## src/rtl/distance_countdown_ctrl_if.sv

```systemverilog
// Control/readout bundle between the game FSM, the VGA timing generator and
// the distance countdown controller. Define DISTANCE_CTRL_BOOST_EN to add the
// i_boost request line.
interface distance_countdown_ctrl_if;
  logic        i_v_sync;
  logic        i_start;
  logic        i_pause;
  logic        i_load;
  logic [11:0] i_load_value;
`ifdef DISTANCE_CTRL_BOOST_EN
  logic        i_boost;
`endif
  logic [3:0]  o_hundreds;
  logic [3:0]  o_tens;
  logic [3:0]  o_units;
  logic        o_running;
  logic        o_done;
  logic [1:0]  o_state;

  modport master (
`ifdef DISTANCE_CTRL_BOOST_EN
    output i_boost,
`endif
    output i_v_sync, i_start, i_pause, i_load, i_load_value,
    input  o_hundreds, o_tens, o_units, o_running, o_done, o_state
  );

  modport slave (
`ifdef DISTANCE_CTRL_BOOST_EN
    input  i_boost,
`endif
    input  i_v_sync, i_start, i_pause, i_load, i_load_value,
    output o_hundreds, o_tens, o_units, o_running, o_done, o_state
  );
endinterface

```

## src/rtl/distance_countdown_ctrl.sv

```systemverilog
// Distance readout sequencer: owns the 3-digit BCD distance, prescales VGA
// frames into countdown steps and decrements the value until 000.
// Optional macro DISTANCE_CTRL_BOOST_EN: adds i_boost, which halves the
// number of frames per step while in RUN.
//
// state   | meaning
// --------+-----------------------------------------------------------
// IDLE    | value held, waiting for i_start
// RUN     | counting frames, decrementing once per step
// PAUSED  | frozen by i_pause, prescaler count kept
// DONE    | value reached 000, waiting for i_start to restart
module distance_countdown_ctrl #(
  parameter int          FRAMES_PER_STEP = 80,
  parameter logic [11:0] START_VALUE     = 12'h200
) (
  input logic                       i_clk,
  input logic                       i_rst_n,
  distance_countdown_ctrl_if.slave  bus
);

  typedef enum logic [1:0] {
    ST_IDLE   = 2'b00,
    ST_RUN    = 2'b01,
    ST_PAUSED = 2'b10,
    ST_DONE   = 2'b11
  } state_t;

  localparam logic [7:0] FULL_TC = 8'(FRAMES_PER_STEP - 1);
`ifdef DISTANCE_CTRL_BOOST_EN
  localparam logic [7:0] HALF_TC = 8'((FRAMES_PER_STEP / 2) - 1);
`endif

  state_t      state_q, state_d;
  logic [11:0] digits_q, digits_d;
  logic [7:0]  presc_q, presc_d;
  logic        sync1_q, sync1_d;
  logic        sync2_q, sync2_d;
  logic        hist_q, hist_d;
  logic        running_q, running_d;
  logic        done_q, done_d;
  logic        frame_tick;
  logic        term_hit;
  logic [11:0] dec_value;

  function automatic logic [3:0] nib_clamp(input logic [3:0] n);
    return (n > 4'd9) ? 4'd9 : n;
  endfunction

  function automatic logic [11:0] bcd_dec(input logic [11:0] v);
    logic [3:0] h, t, u;
    h = v[11:8];
    t = v[7:4];
    u = v[3:0];
    if (u != 4'd0) begin
      u = u - 4'd1;
    end else if (t != 4'd0) begin
      t = t - 4'd1;
      u = 4'd9;
    end else begin
      h = h - 4'd1;
      t = 4'd9;
      u = 4'd9;
    end
    return {h, t, u};
  endfunction

  // Next-state, datapath and output computation; defaults hold everything.
  always_comb begin
    sync1_d    = bus.i_v_sync;
    sync2_d    = sync1_q;
    hist_d     = sync2_q;
    frame_tick = sync2_q & ~hist_q;
`ifdef DISTANCE_CTRL_BOOST_EN
    // >= rather than == so that raising boost past the halved count
    // steps on the very next tick.
    term_hit   = bus.i_boost ? (presc_q >= HALF_TC) : (presc_q >= FULL_TC);
`else
    term_hit   = (presc_q >= FULL_TC);
`endif
    dec_value  = bcd_dec(digits_q);

    state_d  = state_q;
    digits_d = digits_q;
    presc_d  = presc_q;
    done_d   = 1'b0;

    if (bus.i_load) begin
      digits_d = {nib_clamp(bus.i_load_value[11:8]),
                  nib_clamp(bus.i_load_value[7:4]),
                  nib_clamp(bus.i_load_value[3:0])};
      presc_d  = 8'd0;
      state_d  = ST_IDLE;
    end else begin
      case (state_q)
        ST_IDLE: begin
          if (bus.i_start) begin
            if (digits_q == 12'h000) begin
              state_d = ST_DONE;
              done_d  = 1'b1;
            end else begin
              state_d = ST_RUN;
              presc_d = 8'd0;
            end
          end
        end
        ST_RUN: begin
          if (bus.i_pause) begin
            // Entering pause discards any coincident tick or step.
            state_d = ST_PAUSED;
          end else if (frame_tick) begin
            if (term_hit) begin
              presc_d  = 8'd0;
              digits_d = dec_value;
              if (dec_value == 12'h000) begin
                state_d = ST_DONE;
                done_d  = 1'b1;
              end
            end else begin
              presc_d = presc_q + 8'd1;
            end
          end
        end
        ST_PAUSED: begin
          if (!bus.i_pause) begin
            state_d = ST_RUN;
          end
        end
        ST_DONE: begin
          if (bus.i_start) begin
            digits_d = START_VALUE;
            presc_d  = 8'd0;
            state_d  = ST_RUN;
          end
        end
        default: state_d = ST_IDLE;
      endcase
    end

    running_d = (state_d == ST_RUN);
  end

  // State, datapath and synchronizer registers with synchronous reset.
  always_ff @(posedge i_clk) begin
    if (!i_rst_n) begin
      state_q   <= ST_IDLE;
      digits_q  <= START_VALUE;
      presc_q   <= 8'd0;
      sync1_q   <= 1'b0;
      sync2_q   <= 1'b0;
      hist_q    <= 1'b0;
      running_q <= 1'b0;
      done_q    <= 1'b0;
    end else begin
      state_q   <= state_d;
      digits_q  <= digits_d;
      presc_q   <= presc_d;
      sync1_q   <= sync1_d;
      sync2_q   <= sync2_d;
      hist_q    <= hist_d;
      running_q <= running_d;
      done_q    <= done_d;
    end
  end

  assign bus.o_hundreds = digits_q[11:8];
  assign bus.o_tens     = digits_q[7:4];
  assign bus.o_units    = digits_q[3:0];
  assign bus.o_running  = running_q;
  assign bus.o_done     = done_q;
  assign bus.o_state    = state_q;

endmodule

```

## src/flat_wrapper.sv

```systemverilog
// flat-port wrapper written by rule: the top's interface ports become plain ports
module distance_countdown_ctrl_flat 
#(
  parameter int          FRAMES_PER_STEP = 80,
  parameter logic [11:0] START_VALUE     = 12'h200
)
  (i_clk, i_rst_n, bus_i_v_sync, bus_i_start, bus_i_pause, bus_i_load, bus_i_load_value, bus_o_hundreds, bus_o_tens, bus_o_units, bus_o_running, bus_o_done, bus_o_state);
  distance_countdown_ctrl_if bus_i ();
  input logic i_clk;
  input logic i_rst_n;
  input wire logic [$bits(bus_i.i_v_sync)-1:0] bus_i_v_sync;
  input wire logic [$bits(bus_i.i_start)-1:0] bus_i_start;
  input wire logic [$bits(bus_i.i_pause)-1:0] bus_i_pause;
  input wire logic [$bits(bus_i.i_load)-1:0] bus_i_load;
  input wire logic [$bits(bus_i.i_load_value)-1:0] bus_i_load_value;
  output wire logic [$bits(bus_i.o_hundreds)-1:0] bus_o_hundreds;
  output wire logic [$bits(bus_i.o_tens)-1:0] bus_o_tens;
  output wire logic [$bits(bus_i.o_units)-1:0] bus_o_units;
  output wire logic [$bits(bus_i.o_running)-1:0] bus_o_running;
  output wire logic [$bits(bus_i.o_done)-1:0] bus_o_done;
  output wire logic [$bits(bus_i.o_state)-1:0] bus_o_state;
  assign bus_i.i_v_sync = bus_i_v_sync;
  assign bus_i.i_start = bus_i_start;
  assign bus_i.i_pause = bus_i_pause;
  assign bus_i.i_load = bus_i_load;
  assign bus_i.i_load_value = bus_i_load_value;
  assign bus_o_hundreds = bus_i.o_hundreds;
  assign bus_o_tens = bus_i.o_tens;
  assign bus_o_units = bus_i.o_units;
  assign bus_o_running = bus_i.o_running;
  assign bus_o_done = bus_i.o_done;
  assign bus_o_state = bus_i.o_state;
  distance_countdown_ctrl #(.FRAMES_PER_STEP(FRAMES_PER_STEP), .START_VALUE(START_VALUE)) u_core (.i_clk(i_clk), .i_rst_n(i_rst_n), .bus(bus_i));
endmodule
```

## config.mk

```make
export PLATFORM = asap7
export DESIGN_NAME = distance_countdown_ctrl_flat
export DESIGN_NICKNAME = d
export VERILOG_FILES = /design/src/rtl/distance_countdown_ctrl_if.sv /design/src/rtl/distance_countdown_ctrl.sv /design/src/flat_wrapper.sv
export SDC_FILE = /design/constraint.sdc
export NUM_CORES = 1
export LEC_CHECK = 0
export BUFFER_PORTS_ARGS = -buffer_cell BUFx2_ASAP7_75t_R
export CAP_MARGIN = 20
export CORE_ASPECT_RATIO = 1.4
export CORE_MARGIN = 2
export CORE_UTILIZATION = 30
export CORNER = WC
export DETAILED_ROUTE_END_ITERATION = 12
export HOLD_SLACK_MARGIN = 3.0
export PLACE_DENSITY = 0.51
export SETUP_SLACK_MARGIN = 15.0
export SLEW_MARGIN = 20
export SYNTH_ARGS = -nofsm -noshare
export SYNTH_HDL_FRONTEND = slang
export SYNTH_SLANG_ARGS = --single-unit
```

## constraint.sdc

```tcl
# times in ps, capacitances in fF
create_clock -name i_clk -period 535 [get_ports i_clk]
set_clock_uncertainty 5 [all_clocks]
set_input_delay 53.5 -clock i_clk [delete_from_list [all_inputs] [get_ports i_clk]]
set_output_delay 53.5 -clock i_clk [all_outputs]
set_load 10 [all_outputs]
```

# After elaboration in Yosys (flattened, before gate mapping)
# Index checks and enable logic that the tools add are counted.
[totals] input_bits=18 ff_bits=27 output_inout_bits=16
[op_classes] mux=38 addsub=4 magnitude_cmp=4 eq_ne=13 bitwise_logic=3 reduce_logical=10
[op_table] operator="$mux 12" n=5
[op_table] operator="$mux 8" n=6
[op_table] operator="$mux 4" n=8
[op_table] operator="$logic_not 12->1" n=2
[op_table] operator="$pmux 12 s2" n=1
[op_table] operator="$pmux 8 s3" n=1
[op_table] operator="$mux 2" n=9
[op_table] operator="$gt 4x4->1 const B" n=3
[op_table] operator="$sub 4x1->4 const B" n=3
[op_table] operator="$add 8x1->8 const B" n=1
[op_table] operator="$ge 8x7->1 const B" n=1
[op_table] operator="$ne 2x2->1 const B" n=4
[op_table] operator="$pmux 2 s4" n=1
[op_table] operator="$reduce_bool 4->1" n=2
[op_table] operator="$mux 1" n=6
[op_table] operator="$ne 3x2->1 const B" n=2
[op_table] operator="$ne 3x3->1 const B" n=2
[op_table] operator="$reduce_and 6->1" n=1
[op_table] operator="$reduce_bool 3->1" n=2
[op_table] operator="$reduce_and 5->1" n=1
[op_table] operator="$eq 2x1->1 const B" n=2
[op_table] operator="$eq 2x2->1 const B" n=2
[op_table] operator="$logic_not 2->1" n=1
[op_table] operator="$ne 2x1->1 const B" n=1
[op_table] operator="4 further kinds" n=5

# Longest topological paths before layout
# Gate-level depths: netlist (run 1).
[logic_depth] depth_word=11 depth_mapped=8

# Least setup slack after synthesis (run 1)
# No wires, ideal clock.
[synth_path] kind="flip-flop to flip-flop" from="register u_core.state_q[0] (netlist: u_core.bus.o_state[0])" to="register u_core.digits_q[7]" period_less_slack_ps=475.0 n_path_buf=2 arrival_time_ps=461.8 slack_ps=60.0 required_time_ps=521.8 stages_incl_launch_ff=8 cell_sequence="DFFHQNx1 INVx1 AND2x2 AOI22x1 BUFx6f OR3x1 OA211x2 BUFx3"
[synth_between] elab_chain_cells=3 elab_cells_between_ends=10 classes_between="eq/ne (6); mux (2); reduce/logical (2)"
[synth_lines] item="from (decl)" line_no="distance_countdown_ctrl.sv:33" text="state_t state_q, state_d;"
[synth_lines] item="from (signal assigned)" line_no="distance_countdown_ctrl.sv:154" text="state_q <= state_d;"
[synth_lines] item="$eq 2x1->1 / $eq 2x2->1 (equally long branches)" line_no="distance_countdown_ctrl.sv:94" text="case (state_q)"
[synth_lines] item="$ne 3x2->1 (no source line), or another cell as far along"
[synth_lines] item="$reduce_and 5->1 (no source line) / $mux 12 (equally long branches)"
[synth_lines] item="to (signal assigned)" line_no="distance_countdown_ctrl.sv:155" text="digits_q <= digits_d;"
[synth_lines] item="to (decl)" line_no="distance_countdown_ctrl.sv:34" text="logic [11:0] digits_q, digits_d;"
# Parallel ways exist; a longest one is shown, timed or not.
# A chain may end at the register's enable or synchronous reset.

# Worst setup path after layout (run 1)
[layout_path] from="register u_core.state_q[1] (netlist: u_core.bus.o_state[1])" to="register u_core.digits_q[7]"
# Same word-level chain as after synthesis.

==> results.txt, run 1 <==
- Hold worst-path end: u_core.sync1_q$_SDFF_PN0_
- End of the worst register-to-register path: u_core.digits_q[7]$_SDFFE_PN0P_
* Total I/O pin count: 34
* Post-Synthesis Mean Instance Area: 0.120 um^2
- Measured against its own limit, the worst slew margin works out to 45.2%.
- Proportion of netlist area held by the largest area contributor: 29.4%
- STA classifies the critical path endpoint as a flop.
- Slew at the pin closest to its max-slew limit: 175 ps
- Leaving out fill and tap cells, the most frequent cell in the layout is BUFx2.
- Required time reported for the critical path endpoint: 610 ps
- The routed design uses 39 um of M4 wire.
- In this run the horizontal extent of the chip is 11.8 um.
* Routed via count divided by cell count: 5.98
- The critical path runs through a total of 6 cells.
* Leading cell types in the layout, fill and taps excluded: BUFx2 (36), INVx1 (28), DFFHQNx1 (26)
* DRT Pass-1 Iters: 2
- The worst register-to-register path has a depth of 6.
- Ranking of synthesized cells by area: DFFHQNx1 (29%), OA211x2 (6.3%), AND2x2 (5.1%), AO21x1 (4.8%), INVx1 (4.8%)
- Layout net count: 251
- The startpoint identified for the worst register-to-register timing path is u_core.bus.o_state[1]$_SDFF_PN0_.
* Post-place instance area: 28.4 um^2
* Yosys Warn Count: 1
- Number of buffers inserted to repair setup after CTS: 0
- Pin count of the biggest net entering global routing: 31
- Counting distinct cell types in the post-synthesis netlist gives 35.
- Register clock-pin slew on the reported worst setup and hold paths: 45 ps
- In the final routing, the length of wire on M2 measures 221 um.
* Syn-to-layout area delta: 11.9%
- The tool flagged a number of max-cap violations equal to 0.
- Gates resized, CTS repair: 0
- Of the synthesized area, sequential elements account for 29.4%.
* Total nets after synthesis: 232
- Count of vias placed by the detailed router: 1,866
- Among all flip-flop cells after synthesis, the most frequent one is DFFHQNx1.
- Hold-critical path depth: 3
* H-Tree Depth: 1
- Number of buffers created by CTS: 3
- Hold Violations, Final: 0
- Synthesis inferred 26 register bits.
- Of the cells placed in the final design, the portion with a size suffix greater than 1 is 41.8%.
- Reg2Reg Setup Slack: 61 ps
* Routability cong.: 0.537
* Final Max Tran Viols: 0
* Slowest stage cell on the critical path: DFFHQNx1
- TritonCTS built the clock tree.
- Number of sinks handled by clock tree synthesis: 26
- For the worst-skew pair, the clock arrives at the later sink with an insertion delay of 80 ps.
- Worst supply voltage drop on vdd: 968 uV
* Critical Setup Path Class: reg -> reg
* Worst-path cell chain: INVx8 -> OR5x1 -> AOI22x1 -> BUFx3 -> NOR2x2 -> OA211x2
* Most area-hungry cell type in the Yosys netlist: DFFHQNx1
* Dominant delay contributor by cell family on the critical path: flip-flops
* Fmax: 2110 MHz
* GRT overflow: 0
- Of all nets on the critical path, the largest fanout is 16.
- Summing all multi-input logic gate instances after layout gives 14.4 um^2.
- Setup violations remaining at the end of the flow were counted as 0.
- CTS Hold Bufs: 1
* Full die area: 177 um^2
- Summing every instance area after synthesis gives 25.7 um^2.
- Dividing the detail-routed wire length by the instance count gives 1.76 um.
- Non-Filler Instances: 312
- The run finished with clean final reports.
- Worst Min Path Start: bus_i_v_sync
- CP Data Arrival Time: 548 ps
* Initial standard-cell utilization of the core: 30.7%
* Startpoint type of the worst setup path: flop
- Power spread over the standard cell area amounts to 3730 nW/um^2.
- Summed over all cells, the static leakage comes to 337 nW.
- Registers take 7.58 um^2.
- Stage delay of the slowest cell on the critical path: 150 ps
- Placeable core region: 84.0 um^2
- Via count of the first global-routing pass: 1,818
- Routed length on M3: 267 um
* Share of flip-flops with an asynchronous set or reset: 0%
* Number of cell rows: 40
- Count of antenna-violating nets left after detailed routing: 0
- In this run the clock root is driven by a BUFx4.
- Height of the die: 15.0 um
- Share of the clock period used by the worst path: 88.5%
* DRC violations left: 0
- For this block, the initial DRC count from the detailed router was 40.
* RSZ-0062 raised after global routing: no
- Filler Cells Inserted: 439
- Synthesis produced a netlist whose cell count is 214.
- Counting along the longest clock path gives a buffer depth of 2.
- Counting tap cells, the placed design contains a total of 307 instances.
- Summing all non-filler instances in the final layout gives an area of 28.8 um^2.
- Placed wire-length estimate after detailed placement: 428 um
- Worst min-delay path class: in -> reg
- Setup TNS: 0 ps
- Across every metal layer, demand over resource in global routing totals 3.75%.
- Timing startpoint of the critical path: u_core.bus.o_state[1]$_SDFF_PN0_
- During placement, the flow inserted port buffers numbering 33.
- The final layout contains routed wiring with a total length of 549 um.
- Clock period minus worst slack: 474 ps
- The first global-routing pass estimated 868 um of wire.
- Count of buffering cells on the critical path with inverters included: 2
- 0 antenna diodes ended up in the layout.
==> power breakdown <==
part	internal, mW	switching [mW]
clock	0.00863	0.0147
combinational	0.0149	0.0188
sequential	0.0475	0.00249
total	0.0711	0.0360
==> worst reg2reg max path: stages (launching register included) <==
cell and delay (ps):
DFFHQNx1 150, INVx8 27, OR5x1 91, AOI22x1 30
BUFx3 59, NOR2x2 52, OA211x2 61
==> flip-flops by register name, summed over array words and instances (netlist names) <==
register	cells
u_core.bus.o_done	1
u_core.bus.o_running	1
u_core.bus.o_state	2
u_core.digits_q	12
u_core.hist_d	1
u_core.hist_q	1
u_core.presc_q	7
u_core.sync1_q	1
==> final cells by class <==
| type | count | share of cell area [%] |
|---|---|---|
| multi-input combinational | 136 | 50.1 |
| sequential | 26 | 26.3 |
| timing repair buffer | 37 | 9.41 |
| tap | 80 | 8.10 |
| inverter | 29 | 4.76 |
| clock buffer | 3 | 1.06 |
| clock inverter | 1 | 0.253 |
==> how the worst max path moves through the flow <==
stage / endpoint
3_3_place_gp: u_core.digits_q[9]$_SDFFE_PN1P_
5_1_grt: u_core.digits_q[4]$_SDFFE_PN0P_
2_1_floorplan: u_core.digits_q[7]$_SDFFE_PN0P_
3_5_place_dp: u_core.digits_q[9]$_SDFFE_PN1P_
4_1_cts: u_core.digits_q[6]$_SDFFE_PN0P_
6_report: u_core.digits_q[7]$_SDFFE_PN0P_
==> layer usage <==
layer / GRT usage (%) / share of wire, %
M2: 7.87 / 40
M3: 7.53 / 49
M4: 1.62 / 7.1
M5: 1.22 / 3.8
M6: 0 / 0
M7: 0 / 0
==> cell families after synthesis <==
group,synth area share [%]
xor+xnor,3.74
compound gates,28.1
simple gates,24.2
buf+inv,14.5
flops,29.4
==> per-stage QoR <==
step                      hold slack, ps  utilization [%]  setup WS (ps)  total power [mW]
final                               18.0             34.3           61.4             0.107
after global routing                16.9             34.3           42.7             0.111
after CTS                           17.4             34.3           62.5             0.108
after global placement              67.1             33.8           66.4            0.0861
after floorplan                     58.1                -           60.0            0.0822
after detailed placement            67.6             33.8           64.7            0.0861
==> synth_stat cells (all sizes together), types with 6 or more instances <==
cell type	n
XNOR2	6
OA211	14
AND2	15
OR3	12
OA21	9
AO32	9
BUF	23
AO21	14
NAND2	8
NOR2	6
DFFHQN	26
AND3	11
INV	29
Note: power is estimated with default switching activity, not from simulation.
==> inputs of run 2 (changes only) <==
--- a/config.mk
+++ b/config.mk
@@ -9,11 +9,11 @@
 export CAP_MARGIN = 20
 export CORE_ASPECT_RATIO = 1.4
 export CORE_MARGIN = 2
-export CORE_UTILIZATION = 30
+export CORE_UTILIZATION = 57
 export CORNER = WC
 export DETAILED_ROUTE_END_ITERATION = 12
 export HOLD_SLACK_MARGIN = 3.0
-export PLACE_DENSITY = 0.51
+export PLACE_DENSITY = 0.83
 export SETUP_SLACK_MARGIN = 15.0
 export SLEW_MARGIN = 20
 export SYNTH_ARGS = -nofsm -noshare
==> run 2 against run 1 <==
Total power is 3.5% lower. Combinational power hardly changed. Sequential share of layout area rose by 0.61 points. Clock power decreased by 17%. Non-clock buffer count grew 1. Critical path depth unchanged. Clock-buffer cell count did not move. Sequential power about the same. Wire length down 9.3%. Cell count decreased by 7.4%. Sequential cell count is the same. Worst setup slack got worse by 10 ps.
==> results.txt, run 2 (same netlist as run 1, synthesis figures left out) <==
- Run status: finished, final reports clean
- Count of buffering cells on the critical path with inverters included: 2 (unchanged)
* H-Tree Depth: 1 (unchanged)
* Initial standard-cell utilization of the core: 60.6% (+30 points)
* Bufs on Longest Clock Path: 2 (unchanged)
* Number of I/O port buffers: 33 (unchanged)
* Clock root buffer: BUFx2
- CP Capture Type: flop
- The overall die height came to 12.0 um (-20%).
* Number of cell rows: 28 (-30%)
- Slowest stage cell on the critical path: DFFHQNx1
- Register clock-pin slew on the reported worst setup and hold paths: 69 ps (+24 ps)
- Non-Filler Instances: 289 (-7.4%)
- Share of power burned in the clock network: 18.6% (-3.1 points)
- Sw frac: 34.3% (+0.80 points)
- The total length of routed M4 wires came to 51 um (+31%).
- Internal Power: 67.7 uW (-4.7%)
* Stage delay of the slowest cell on the critical path: 151 ps (about the same)
- Reg with most FFs: u_core.digits_q
- GRT overflow: 0 (unchanged)
- The part of the total power dissipated in sequential elements came to 48.6% (+2.0 points).
- Worst min-delay path class: in -> reg
- DRC violations left: 0 (unchanged)
* Number of DRC markers in iteration 0: 32 (-20%)
- The number of routed nets with antenna violations was 0 (unchanged).
* Routability cong.: 0.566 (+5.5%)
* Reg2Reg Launch Point: u_core.bus.o_state[1]$_SDFF_PN0_
- The number of global-route vias before repair came to 1,811 (-0.39%).
- Hold worst-path end: u_core.sync1_q$_SDFF_PN0_
* Mean routed wirelength per cell: 1.72 um (-2.1%)
* Dominant delay contributor by cell family on the critical path: flip-flops
- Post-layout instance area: 28.2 um^2 (-2.3%)
- Leading cell types in the layout, fill and taps excluded: BUFx2 (40), INVx1 (28), DFFHQNx1 (26)
- The worst setup path is launched from a flop.
* Pin count of the biggest net entering global routing: 18 (-42%)
* CP Data Arrival Time: 538 ps (-11 ps)
* TritonCTS clock tree: done
- Clock network latency to the later pin of the worst-skew pair: 77 ps (-3 ps)
- The part of the power in combinational logic is 32.8% (+1.1 points).
- Worst-path cell chain: INVx8 -> OR5x1 -> AOI22x1 -> BUFx6f -> AND3x1 -> OA21x2
- DRT Pass-1 Iters: 4 (+2)
- Count of final setup violators: 0 (unchanged)
- Count of vias placed by the detailed router: 1,964 (+5.3%)
- The logic depth of the worst register-to-register path is 6 (unchanged).
- RSZ-0062 raised after global routing: no
- The data required time at the worst endpoint was 589 ps (-21 ps).
- The number of ports placed on the die boundary was 34 (unchanged).
- Worst Min Path Start: bus_i_v_sync
- Slew at the pin closest to its max-slew limit: 146 ps (-28.9 ps)
- The flip-flop count of the largest register, all copies and words added was 12 (unchanged).
- Placed wire-length estimate after detailed placement: 397 um (-7.3%)
* Share of the clock period used by the worst path: 90.4% (+1.9 points)
* Number of max-capacitance violations reported: 0 (unchanged)
- Total detailed-routing wirelength: 498 um (-9.3%)
* Post-place instance area: 27.8 um^2 (-2.0%)
- The total core area came to 42.5 um^2 (-49%).
- The number of buffers added by the clock tree synthesis step came to 3 (unchanged).
* End of the worst register-to-register path: u_core.digits_q[11]$_SDFFE_PN0P_
- The leakage power summed over all cells came to 339 nW (+0.72%).
* Hold Violations, Final: 0 (unchanged)
- The post-CTS resize count came to 0 (unchanged).
- Filler Cells Inserted: 235 (-46%)
- The die area was 116 um^2 (-35%).
- Compared with the post-synthesis result, the final layout area differs by 9.34%.
- The wire length the detailed router placed on M2 was 172 um (-22%).
- The cell area power density was 3680 nW/um^2 (-1.2%).
- Number of buffers inserted to repair setup after CTS: 0 (unchanged)
- Number of sinks handled by clock tree synthesis: 26 (unchanged)
* Routed length on M3: 256 um (-4.1%)
* Final Max Tran Viols: 0 (unchanged)
- The number of buffers inserted for hold repair after clock tree synthesis came to 1 (unchanged).
* Reg2Reg Setup Slack: 51 ps (-10 ps)
- CP Max Fanout: 11 (-5)
- The post-detailed-route via-to-cell ratio was 6.80 (+14%).
* Inst Count DP: 284 (-7.5%)
* Setup TNS: 0 ps (unchanged)
- Multi-input combinational cell area: 14.4 um^2 (unchanged)
* Wire length of the first global-routing pass: 820 um (-5.5%)
- DIE WIDTH: 9.68 um (-18%)
- The share of post-route cells with drive strength above 1 came to 42.1% (+0.25 points).
- Power dissipated by switching net loads: 35.5 uW (-1.2%)
* Clock period minus worst slack: 484 ps (+10.1 ps)
- The final core area utilization is 66.3% (+32 points).
- By startpoint and endpoint, the worst setup path is classified as reg -> reg.
* Inserted Diodes: 0 (unchanged)
* Hold-critical path depth: 3 (unchanged)
- Most common cell after layout, fill and taps aside: BUFx2
- Register cell area after layout: 7.58 um^2 (unchanged)
- Headroom to the max-slew limit: 54.3% (+9.0 points)
- The final layout net count came to 252 (+0.40%).
- The total track usage was 5.37% (+1.6 points).
* Fmax: 2070 MHz (-2.1%)
- The worst vdd rail ir drop is 2120 uV (+120%).
run 2: changes by cell type in the layout (fill, tap and decap cells not counted), sizes merged:
cell,previous run,this run
BUF,40,41
run 2: worst min-delay path: cells and delay by family:
| kind | cells | cell delay (ps) |
|---|---|---|
| buf+inv | 2 | 49 |
| simple gates | 1 | 27 |
run 2: power groups by stage:
stage / clock network (mW) / logic (mW) / registers (mW)
5_1_grt: 0.0204 / 0.0353 / 0.0506
2_1_floorplan: 0 / 0.0308 / 0.0513
3_3_place_gp: 0 / 0.0335 / 0.0521
4_1_cts: 0.0190 / 0.0339 / 0.0503
3_5_place_dp: 0 / 0.0337 / 0.0521
6_report: 0.0193 / 0.0339 / 0.0504
run 2: layer usage:
layer	global-route usage, %	part of all wire [%]	vias up
M3	11.4	51	115
M4	2.38	10	22
M1	-	-	780
M6	0	0	0
M2	10.5	35	1047
M5	1.64	3.4	0
M7	0	0	-
run 2: worst max-delay path by stage:
| stage | from | end | cells past startpoint |
|---|---|---|---|
| final | u_core.bus.o_state[1]$_SDFF_PN0_ | u_core.digits_q[11]$_SDFFE_PN0P_ | 6 |
| after global routing | u_core.bus.o_state[1]$_SDFF_PN0_ | u_core.digits_q[11]$_SDFFE_PN0P_ | 6 |
| after CTS | u_core.bus.o_state[1]$_SDFF_PN0_ | u_core.digits_q[11]$_SDFFE_PN0P_ | 6 |
| after detailed placement | u_core.bus.o_state[1]$_SDFF_PN0_ | u_core.digits_q[11]$_SDFFE_PN0P_ | 6 |
| after global placement | u_core.bus.o_state[1]$_SDFF_PN0_ | u_core.digits_q[11]$_SDFFE_PN0P_ | 6 |
| after floorplan | u_core.bus.o_state[0]$_SDFF_PN0_ | u_core.digits_q[7]$_SDFFE_PN0P_ | 7 |
run 2: cell type report:
| cell class | instances | share of cell area (%) |
|---|---|---|
| Inverter | 29 | 4.87 |
| Clock inverter | 1 | 0.259 |
| Tap cell | 56 | 5.80 |
| Timing Repair Buffer | 38 | 10.1 |
| Multi-Input combinational cell | 136 | 51.3 |
| Clock buffer | 3 | 0.777 |
| Sequential cell | 26 | 26.9 |
run 2: metrics by stage:
| step | hold WS, ps | power [mW] | worst slack, ps |
|---|---|---|---|
| 2_1_floorplan | 58.1 | 0.0822 | 60.0 |
| 3_3_place_gp | 66.8 | 0.0856 | 70.6 |
| 3_5_place_dp | 67.5 | 0.0858 | 64.8 |
| 4_1_cts | 15.2 | 0.103 | 56.7 |
| 5_1_grt | 12.7 | 0.106 | 39.2 |
| 6_report | 14.1 | 0.104 | 51.3 |
==> inputs of run 3 (changes only) <==
--- a/config.mk
+++ b/config.mk
@@ -13,6 +13,7 @@
 export CORNER = WC
 export DETAILED_ROUTE_END_ITERATION = 12
 export HOLD_SLACK_MARGIN = 3.0
+export MAX_ROUTING_LAYER = M5
 export PLACE_DENSITY = 0.83
 export SETUP_SLACK_MARGIN = 15.0
 export SLEW_MARGIN = 20
==> run 3 against run 2 <==
Total power down 0.58%. Critical path type unchanged. Critical endpoint is now u_core.digits_q[7]$_SDFFE_PN0P_. Hold slack better by 0.68 ps. Register-to-register slack better by 5 ps.
==> results.txt, run 3 (same netlist as run 1, synthesis figures left out) <==
* Worst supply voltage drop on vdd: 2310 uV (+8.7%)
* Clock root buffer: BUFx2
- Inst Count DP: 284 (unchanged)
- The number of buffer cells added on primary ports was 33 (unchanged).
- M4 wire length: 53 um (+3.9%)
- Pin count of the biggest net entering global routing: 18 (unchanged)
- Wire length of the first global-routing pass: 781 um (-4.8%)
* Post-layout utilization of the core: 66.3% (unchanged)
* GRT overflow: 0 (unchanged)
- The number of buffers added by the clock tree synthesis step is 3 (unchanged).
* Slew at the pin closest to its max-slew limit: 142 ps (-4.10 ps)
- Routability cong.: 0.638 (+13%)
* Non-Filler Instances: 289 (unchanged)
* Height of the die: 12.0 um (unchanged)
* Stage delay of the slowest cell on the critical path: 149 ps (-2 ps)
- Required time reported for the critical path endpoint: 587 ps (-2 ps)
* Slowest stage cell on the critical path: DFFHQNx1
- The number of pins exceeding their max-slew limit in the final report is 0 (unchanged).
* Smallest setup slack after layout: 56.4 ps (+5.05 ps)
- Count of final setup violators: 0 (unchanged)
* Placeable core region: 42.5 um^2 (unchanged)
- Ranked by flip-flop count, first place goes to u_core.digits_q.
* Routed length on M3: 241 um (-5.9%)
- Leading cell types in the layout, fill and taps excluded: BUFx2 (40), INVx1 (28), DFFHQNx1 (26)
- DRT Pass-1 Iters: 4 (unchanged)
- Number of cell rows: 28 (unchanged)
- The share of post-route cells with drive strength above 1 was 42.1% (unchanged).
- The final-layout fill cell count is 242 (+3.0%).
- The total track usage is 6.78% (+1.4 points).
* Total power density per cell area: 3660 nW/um^2 (-0.58%)
* Worst min-delay path class: in -> reg
- The final antenna diode count was 0 (unchanged).
- Path depth of the worst reg2reg path: 6 (unchanged)
* Hold-critical path depth: 3 (unchanged)
- Hold Violations, Final: 0 (unchanged)
- CP Capture Type: flop
- The run finished with clean final reports.
* Critical Setup Path Class: reg -> reg
- The number of max-cap violations was 0 (unchanged).
- Clock network latency to the later pin of the worst-skew pair: 76 ps (about the same)
* Number of flip-flops under the largest register name: 12 (unchanged)
- Most common cell after layout, fill and taps aside: BUFx2
* Initial standard-cell utilization of the core: 60.6% (unchanged)
* Dominant delay contributor by cell family on the critical path: flip-flops
- Walking the worst path, the cells encountered are INVx8 -> OR5x1 -> AOI22x1 -> BUFx6f -> OR3x1 -> OA211x2.
* CP Data Arrival Time: 530 ps (-8 ps)
- The leakage power summed over all cells was 339 nW (unchanged).
* TritonCTS clock tree: done
* Clock period minus worst slack: 479 ps (-5.05 ps)
- Share of the clock period used by the worst path: 89.5% (-0.94 points)
- The normalized max-slew margin was 55.6% (+1.3 points).
- RSZ-0062 raised after global routing: no
* Fmax: 2090 MHz (+1.1%)
- The average wire length per cell after detail routing was 1.66 um (-3.6%).
* WL M2: 166 um (-3.5%)
- The maximum count of clock buffers along a single path is 2 (unchanged).
- Setup TNS: 0 ps (unchanged)
- Total I/O pin count: 34 (unchanged)
- Full die area: 116 um^2 (unchanged)
- The count of clock tree sinks is 26 (unchanged).
- The placed cell area came to 27.8 um^2 (unchanged).
- The maximum level of the CTS H-tree was 1 (unchanged).
* Register clock-pin slew on the reported worst setup and hold paths: 68 ps (about the same)
- STA classifies the critical path startpoint as a flop.
- Count of antenna-violating nets left after detailed routing: 0 (unchanged)
- The width of the die was 9.68 um (unchanged).
* Syn-to-layout area delta: 9.34% (unchanged)
* Number of DRC markers in iteration 0: 81 (+150%)
- The total DRC errors in the routed layout is 0 (unchanged).
* Count of vias placed by the detailed router: 1,892 (-3.7%)
- The post-detailed-routing wire length came to 480 um (-3.6%).
* Via count of the first global-routing pass: 1,776 (-1.9%)
- The post-detailed-route via-to-cell ratio is 6.55 (-3.7%).
* CP Max Fanout: 11 (unchanged)
- The total stage count of the critical path came to 6 (unchanged).
* Layout net count: 252 (unchanged)
- The summed area of non-filler cells in the final layout came to 28.2 um^2 (unchanged).
- Place WS: 65.8 ps (+1.04 ps)
- Placed wire-length estimate after detailed placement: 394 um (-0.83%)
- The number of buffers and inverters on the critical path came to 2 (unchanged).
## run 3: cell counts in the layout (fill, tap and decap cells not counted)
No cell type changed its count.
## run 3: layout make-up
type                            instances  area [um^2]  area share (%)
Multi-Input combinational cell        136         14.4            51.3
Sequential cell                        26         7.58            26.9
Timing Repair Buffer                   38         2.84            10.1
Tap cell                               56         1.63            5.80
Inverter                               29         1.37            4.87
Clock buffer                            3        0.219           0.777
Clock inverter                          1       0.0729           0.259
## run 3: per-stage QoR
step / hold WS [ps] / total power [mW]
final: 14.7 / 0.103
after global placement: 66.8 / 0.0856
after CTS: 11.8 / 0.103
after floorplan: 58.1 / 0.0822
after global routing: 8.91 / 0.106
after detailed placement: 67.7 / 0.0858
## run 3: metal layers
| layer | up-vias | share of wire, % | GRT usage (%) |
|---|---|---|---|
| M7 | - | 0 | - |
| M6 | 0 | 0 | - |
| M5 | 0 | 4.2 | 1.85 |
| M4 | 19 | 11 | 2.67 |
| M3 | 107 | 50 | 10.6 |
| M2 | 986 | 35 | 10.2 |
| M1 | 780 | - | - |
## run 3: final timing paths
| check | slack (ps) | end | start |
|---|---|---|---|
| hold reg to reg | 66 | u_core.hist_d$_SDFF_PN0_ | u_core.sync1_q$_SDFF_PN0_ |
| setup reg to reg | 56 | u_core.digits_q[7]$_SDFFE_PN0P_ | u_core.bus.o_state[1]$_SDFF_PN0_ |
| setup / recovery | 56 | u_core.digits_q[7]$_SDFFE_PN0P_ | u_core.bus.o_state[1]$_SDFF_PN0_ |
| hold / removal | 15 | u_core.sync1_q$_SDFF_PN0_ | bus_i_v_sync |
## run 3: repair_timing
| action | 4_1_cts | 5_1_grt |
|---|---|---|
| hold buffers | 1 | 0 |
| setup endpoints to repair | 0 | 0 |
| gates resized for setup | 0 | 0 |
| setup buffers | 0 | 0 |
| hold endpoints to repair | 1 | 0 |
## run 3: worst reg2reg max path: stages (launching register included)
cell and delay (ps):
DFFHQNx1 149, INVx8 26, OR5x1 91, AOI22x1 68, BUFx6f 54, OR3x1 29, OA211x2 38
## run 3: power breakdown
group / internal (mW) / switching (mW)
sequential: 0.0476 / 0.00266
clock: 0.00525 / 0.0137
combinational: 0.0149 / 0.0186
total: 0.0677 / 0.0350
